--- src/rtl/xor_operand_feeder_if.sv ---
// xor_operand_feeder_if: stream, control and operand bundle between the feeder and its neighbours.
interface xor_operand_feeder_if #(parameter int N = 16);
    logic         load;
    logic [N-1:0] seed;
    logic         scr_en;
    logic         in_valid;
    logic         in_ready;
    logic [N-1:0] in_data;
    logic         out_valid;
    logic         out_ready;
    logic [N-1:0] out_a;
    logic [N-1:0] out_b;
    logic [15:0]  word_cnt;
    modport master (
        output load, seed, scr_en, in_valid, in_data, out_ready,
        input  in_ready, out_valid, out_a, out_b, word_cnt
    );
    modport slave (
        input  load, seed, scr_en, in_valid, in_data, out_ready,
        output in_ready, out_valid, out_a, out_b, word_cnt
    );
endinterface

--- src/rtl/xor_operand_feeder.sv ---
// xor_operand_feeder: pairs each accepted data word with a Galois LFSR keystream word
// and holds the pair in a one-entry output register with full-throughput backpressure.
module xor_operand_feeder #(
    parameter int           N     = 16,
    parameter logic [N-1:0] POLY  = 16'hB400,
    parameter logic [N-1:0] SEED  = 16'hACE1,
    parameter int           STEPS = 1
) (
    input logic clk,
    input logic rst_n,
    xor_operand_feeder_if.slave bus
);
    logic [N-1:0] lfsr_q, lfsr_d, a_q, a_d, b_q, b_d;
    logic         valid_q, valid_d, accept;
    logic [15:0]  cnt_q, cnt_d;

    function automatic logic [N-1:0] advance(input logic [N-1:0] s);
        logic [N-1:0] t;
        t = s;
        for (int i = 0; i < STEPS; i++) t = t[0] ? (t >> 1) ^ POLY : t >> 1;
        return t;
    endfunction

    // Load blocks acceptance, so seeding and keystream use never collide.
    assign bus.in_ready  = rst_n & ~bus.load & (~valid_q | bus.out_ready);
    assign accept        = bus.in_valid & bus.in_ready;
    assign bus.out_valid = valid_q;
    assign bus.out_a     = a_q;
    assign bus.out_b     = b_q;
    assign bus.word_cnt  = cnt_q;

    always_comb begin
        valid_d = accept | (valid_q & ~bus.out_ready);
        a_d     = accept ? bus.in_data : a_q;
        b_d     = accept ? (bus.scr_en ? lfsr_q : '0) : b_q;
        lfsr_d  = bus.load ? ((bus.seed == '0) ? SEED : bus.seed)
                : (accept & bus.scr_en) ? advance(lfsr_q) : lfsr_q;
        cnt_d   = bus.load ? 16'd0 : accept ? cnt_q + 16'd1 : cnt_q;
    end

    always_ff @(posedge clk or negedge rst_n) begin
        if (!rst_n) begin
            lfsr_q  <= SEED;
            a_q     <= '0;
            b_q     <= '0;
            valid_q <= 1'b0;
            cnt_q   <= 16'd0;
        end else begin
            lfsr_q  <= lfsr_d;
            a_q     <= a_d;
            b_q     <= b_d;
            valid_q <= valid_d;
            cnt_q   <= cnt_d;
        end
    end
endmodule

--- src/flat_wrapper.sv ---
// flat-port wrapper written by rule: the top's interface ports become plain ports
module xor_operand_feeder_flat 
#(
    parameter int           N     = 16,
    parameter logic [N-1:0] POLY  = 16'hB400,
    parameter logic [N-1:0] SEED  = 16'hACE1,
    parameter int           STEPS = 1
)
  (clk, rst_n, bus_load, bus_seed, bus_scr_en, bus_in_valid, bus_in_data, bus_out_ready, bus_in_ready, bus_out_valid, bus_out_a, bus_out_b, bus_word_cnt);
  xor_operand_feeder_if #(.N(N)) bus_i ();
  input logic clk;
  input logic rst_n;
  input wire logic [$bits(bus_i.load)-1:0] bus_load;
  input wire logic [$bits(bus_i.seed)-1:0] bus_seed;
  input wire logic [$bits(bus_i.scr_en)-1:0] bus_scr_en;
  input wire logic [$bits(bus_i.in_valid)-1:0] bus_in_valid;
  input wire logic [$bits(bus_i.in_data)-1:0] bus_in_data;
  input wire logic [$bits(bus_i.out_ready)-1:0] bus_out_ready;
  output wire logic [$bits(bus_i.in_ready)-1:0] bus_in_ready;
  output wire logic [$bits(bus_i.out_valid)-1:0] bus_out_valid;
  output wire logic [$bits(bus_i.out_a)-1:0] bus_out_a;
  output wire logic [$bits(bus_i.out_b)-1:0] bus_out_b;
  output wire logic [$bits(bus_i.word_cnt)-1:0] bus_word_cnt;
  assign bus_i.load = bus_load;
  assign bus_i.seed = bus_seed;
  assign bus_i.scr_en = bus_scr_en;
  assign bus_i.in_valid = bus_in_valid;
  assign bus_i.in_data = bus_in_data;
  assign bus_i.out_ready = bus_out_ready;
  assign bus_in_ready = bus_i.in_ready;
  assign bus_out_valid = bus_i.out_valid;
  assign bus_out_a = bus_i.out_a;
  assign bus_out_b = bus_i.out_b;
  assign bus_word_cnt = bus_i.word_cnt;
  xor_operand_feeder #(.N(N), .POLY(POLY), .SEED(SEED), .STEPS(STEPS)) u_core (.clk(clk), .rst_n(rst_n), .bus(bus_i));
endmodule
--- config.mk ---
export PLATFORM = asap7
export DESIGN_NAME = xor_operand_feeder_flat
export DESIGN_NICKNAME = d
export VERILOG_FILES = /design/src/rtl/xor_operand_feeder_if.sv /design/src/rtl/xor_operand_feeder.sv /design/src/flat_wrapper.sv
export SDC_FILE = /design/constraint.sdc
export NUM_CORES = 1
export LEC_CHECK = 0
export ABC_AREA = 1
export BUFFER_PORTS_ARGS = -buffer_cell BUFx2_ASAP7_75t_R
export CELL_PAD_IN_SITES_DETAIL_PLACEMENT = 0
export CELL_PAD_IN_SITES_GLOBAL_PLACEMENT = 1
export CORE_MARGIN = 1
export CORE_UTILIZATION = 39
export CORNER = BC
export DETAILED_ROUTE_END_ITERATION = 7
export PLACE_DENSITY = 0.8
export SLEW_MARGIN = 20
export SYNTH_ARGS = -nofsm -noshare
export SYNTH_HDL_FRONTEND = slang
export SYNTH_SLANG_ARGS = --single-unit
--- constraint.sdc ---
# times in ps, capacitances in fF
create_clock -name clk -period 180 [get_ports clk]
set_clock_uncertainty 5 [all_clocks]
set_input_delay 9 -clock clk [delete_from_list [all_inputs] [get_ports clk]]
set_output_delay 9 -clock clk [all_outputs]
set_load 3 [all_outputs]
==> impl_metrics.csv <==
group,metric,value,unit
logic_synthesis,synth_seq_cells,65,
routing,ant_nets,0,
timing,whs,-11.0,ps
run_status,violations,"hold timing",
clock_network,clk_pin_slew,18,ps
clock_network,cts_buffers,9,
clock_network,cts_tree,"built",
clock_network,cts_buffer_depth,2,
cells_and_area,diodes,0,
clock_network,root_buffer,"BUFx4",
timing,rsz0062_at_grt,"true",
power_and_ir_drop,comb_power_share,30.9,%
cells_and_area,area_growth,43.7,%
cells_and_area,mostFrequentLayoutCell,"BUFx2",
grt,grt_use_m3,16.4,%
floorplan,ios,88,
floorplan,row_count,42,
grt,grt_start_max_net_pins,66,
power_and_ir_drop,p_leak,36.5,nW
routing,drt_iter0_markers,107,
worst_setup_path,required,218,ps
worst_setup_path,regToRegStartpoint,"u_core.bus.out_valid$_DFF_PN0_",
flow_run,max_cap_violations,0,
timing,fin_ws,3.90,ps
grt,grt_overflow,0,
worst_setup_path,max_stage_delay,44,ps
placement,place_hpwl,802,µm
power_and_ir_drop,clock_power_share,29.7,%
grt,busiest_layer,"M2",
worst_setup_path,worstPathArrival,214,ps
cells_and_area,drive_gt1_share,39.6,%
worst_setup_path,slowest_stage,"DFFASRHQNx1",
grt,globalRoutem4Util,2.19,%
worst_setup_path,end_kind,"flop",
logic_synthesis,yosysTopAreaCell,"DFFASRHQNx1",
routing,dr.pass1.iters,3,
power_and_ir_drop,ir_drop,4.46,mV
placement,post-place-ws,-10.2,ps
routing,drt-total-wl,1200,µm
floorplan,core_area,130,µm²
worst_setup_path,crit_path_start,"u_core.bus.out_valid$_DFF_PN0_",
timing,final.setup.tns,0,ps
worst_setup_path,crit_type,"reg2reg",
power_and_ir_drop,seq_power_share,39.4,%
floorplan,die_h,13.6,µm
worst_setup_path,crit_family,"simple AND/OR/NAND/NOR gates",
grt,grt.m2_usage,18.2,%
grt,grt_pass1_vias,4160,
routing,avgViaCountPerCell,5.72,
timing,fin_crit_sh,97.8,%
worst_setup_path,cp_cell_sequence,"INVx2, NAND2x2, AND4x2, NOR2x1, NAND2x1, OAI21x1, BUFx2",
run_status,status,"finished with violations",
placement,portBuffers,87,
clock_network,htreeDepth,3,
hold_path,hp-class,"in2async",
placement,place_congestion,0.545,
timing,slew_violations,0,
worst_setup_path,worst-path-buf-inv,2,
timing,worst_pin_slew,244,ps
floorplan,die_w,13.6,µm
routing,dr_wl_m3,573,µm
logic_synthesis,seq_area_frac_synth,47.3,%
routing,drt-wirelength-per-cell,1.59,µm
logic_synthesis,ys_warn_count,1,
logic_synthesis,syn-cell-area,52.1,µm²
logic_synthesis,synth_area_leaders,"DFFASRHQNx1, NOR2x1, NAND2x1, INVx1, OAI21x1",
routing,vias,4294,
routing,wl_m2,451,µm
routing,drc,0,
timing,relSlewSlack,23.8,%
power_and_ir_drop,p_per_area,17700,nW/µm²
logic_synthesis,netlist_instances,380,
floorplan,start_util,39.9,%
power_and_ir_drop,internal_power,0.850,mW
timing,final_hold_viol_count,5,
logic_synthesis,ys_types,27,
power_and_ir_drop,switching_share,35.8,%
grt,grt_pass1_wl,1910,µm
clock_network,clock_sinks,65,
cells_and_area,nNetsFinal,700,
worst_setup_path,crit_fanout,5,
cells_and_area,final_util,57.4,%
floorplan,die_area,184,µm²
power_and_ir_drop,power.switching,0.475,mW
timing,fmax,5680,MHz
logic_synthesis,synth_top_area_share,47.3,%
timing,min_period,176,ps
clock_network,clock_latency,46,ps
routing,route.m4.wl,116,µm
grt,globalRouteTotalUtil,8.22,%
worst_setup_path,worstSetupStartpointType,"flop",
logic_synthesis,syn_avg_cell_area,0.137,µm²
timing,setup_viol,0,
cells_and_area,final_cell_mix,"BUFx2, INVx1, DFFASRHQNx1, TIEHIx1, NOR2x1",
==> sequential cells by signal, indices dropped and copies added, names as in the netlist <==
signal                flops
u_core.lfsr_q            16
u_core.bus.out_a         16
u_core.bus.out_valid      1
u_core.bus.word_cnt      16
u_core.bus.out_b         16
==> cell usage after synthesis <==
cell,n
NAND2x2,3
AND2x2,6
XOR2x2,3
OAI22x1,3
AND3x1,6
BUFx2,11
OR2x2,4
AOI21x1,15
NOR2x1,60
NOR2x2,3
INVx2,1
AOI211x1,2
TIEHIx1,1
NAND2x1,49
AO22x1,12
AO21x1,21
AND4x1,1
BUFx3,1
OA21x2,2
DFFASRHQNx1,65
BUFx4f,1
XNOR2x2,1
INVx1,76
OAI21x1,18
NAND3x1,2
BUFx6f,2
AOI22x1,11
==> power groups by stage <==
stage | clock network, mW | logic (mW) | registers (mW)
finish | 0.394 | 0.409 | 0.522
global route | 0.415 | 0.428 | 0.525
CTS | 0.397 | 0.404 | 0.522
detailed placement | 0 | 0.344 | 0.532
global placement | 0 | 0.342 | 0.532
floorplan | 0 | 0.234 | 0.528
==> per-stage QoR <==
step | cell area (µm²) | hold slack [ps] | cells | power, mW
detailed placement | 64.2 | 19.4 | 619 | 0.876
global placement | 64.2 | 19.3 | 619 | 0.874
global route | 74.8 | 2.48 | 751 | 1.37
CTS | 73.4 | 2.78 | 737 | 1.32
finish | 74.8 | -11.0 | 751 | 1.33
floorplan | 54.9 | -21.8 | 444 | 0.762
==> area by class of cell <==
type | instances | area, µm²
Clock buffer | 10 | 1.15
Clock inverter | 6 | 0.496
Fill cell | 724 | 55.6
Inverter | 77 | 3.38
Multi-Input combinational cell | 223 | 23.1
Sequential cell | 65 | 24.6
Tap cell | 84 | 2.45
Tie cell | 65 | 2.84
Timing Repair Buffer | 221 | 16.8
==> worst paths after layout <==
| path | end | slack [ps] | depth (start not counted) |
|---|---|---|---|
| setup / recovery | u_core.lfsr_q[1]$_DFFE_PN0P_ | 4 | 7 |
| hold / removal | u_core.bus.out_b[5]$_DFFE_PN0P_ | -11 | 3 |
| setup reg to reg | u_core.lfsr_q[1]$_DFFE_PN0P_ | 4 | 7 |
| hold reg to reg | u_core.bus.out_b[9]$_DFFE_PN0P_ | 33 | 1 |
| max in group asynchronous | u_core.lfsr_q[13]$_DFFE_PN1P_ | 65 | 3 |
| min in group clk | u_core.lfsr_q[13]$_DFFE_PN1P_ | 4 | 5 |
==> cell families (layout without fill, tap and decap cells) <==
group / count (synthesis) / count (layout) / share of synthesized area (%)
DFF: 65 / 65 / 47.3
other: 1 / 65 / 0.0840
and+or+nand+nor: 134 / 135 / 23.5
buffers and inverters: 92 / 314 / 8.98
xor gates and xnor gates: 4 / 4 / 1.23
AOI/OAI and AO/OA: 84 / 84 / 18.9
==> repair_timing <==
| action | CTS | global route |
|---|---|---|
| hold buffers | 100 | 0 |
| setup endpoints to repair | 8 | 26 |
| pin swaps | 1 | 6 |
| cloned | 2 | 1 |
| setup buffers | 0 | 13 |
| endpoints found under the hold margin | 39 | 0 |
| gates resized for setup | 3 | 5 |
==> tightest hold or removal path, cell delays in order <==
cell and delay [ps]:
BUFx2 10, BUFx2 15, BUFx3 35
==> routing by layer <==
layer	up-vias	part of all wire, %
M1	1672	-
M2	2322	38
M3	249	48
M4	51	9.7
M5	0	4.5
M6	0	0
M7	-	0
No activity file was read; power rests on OpenSTA's default activity.
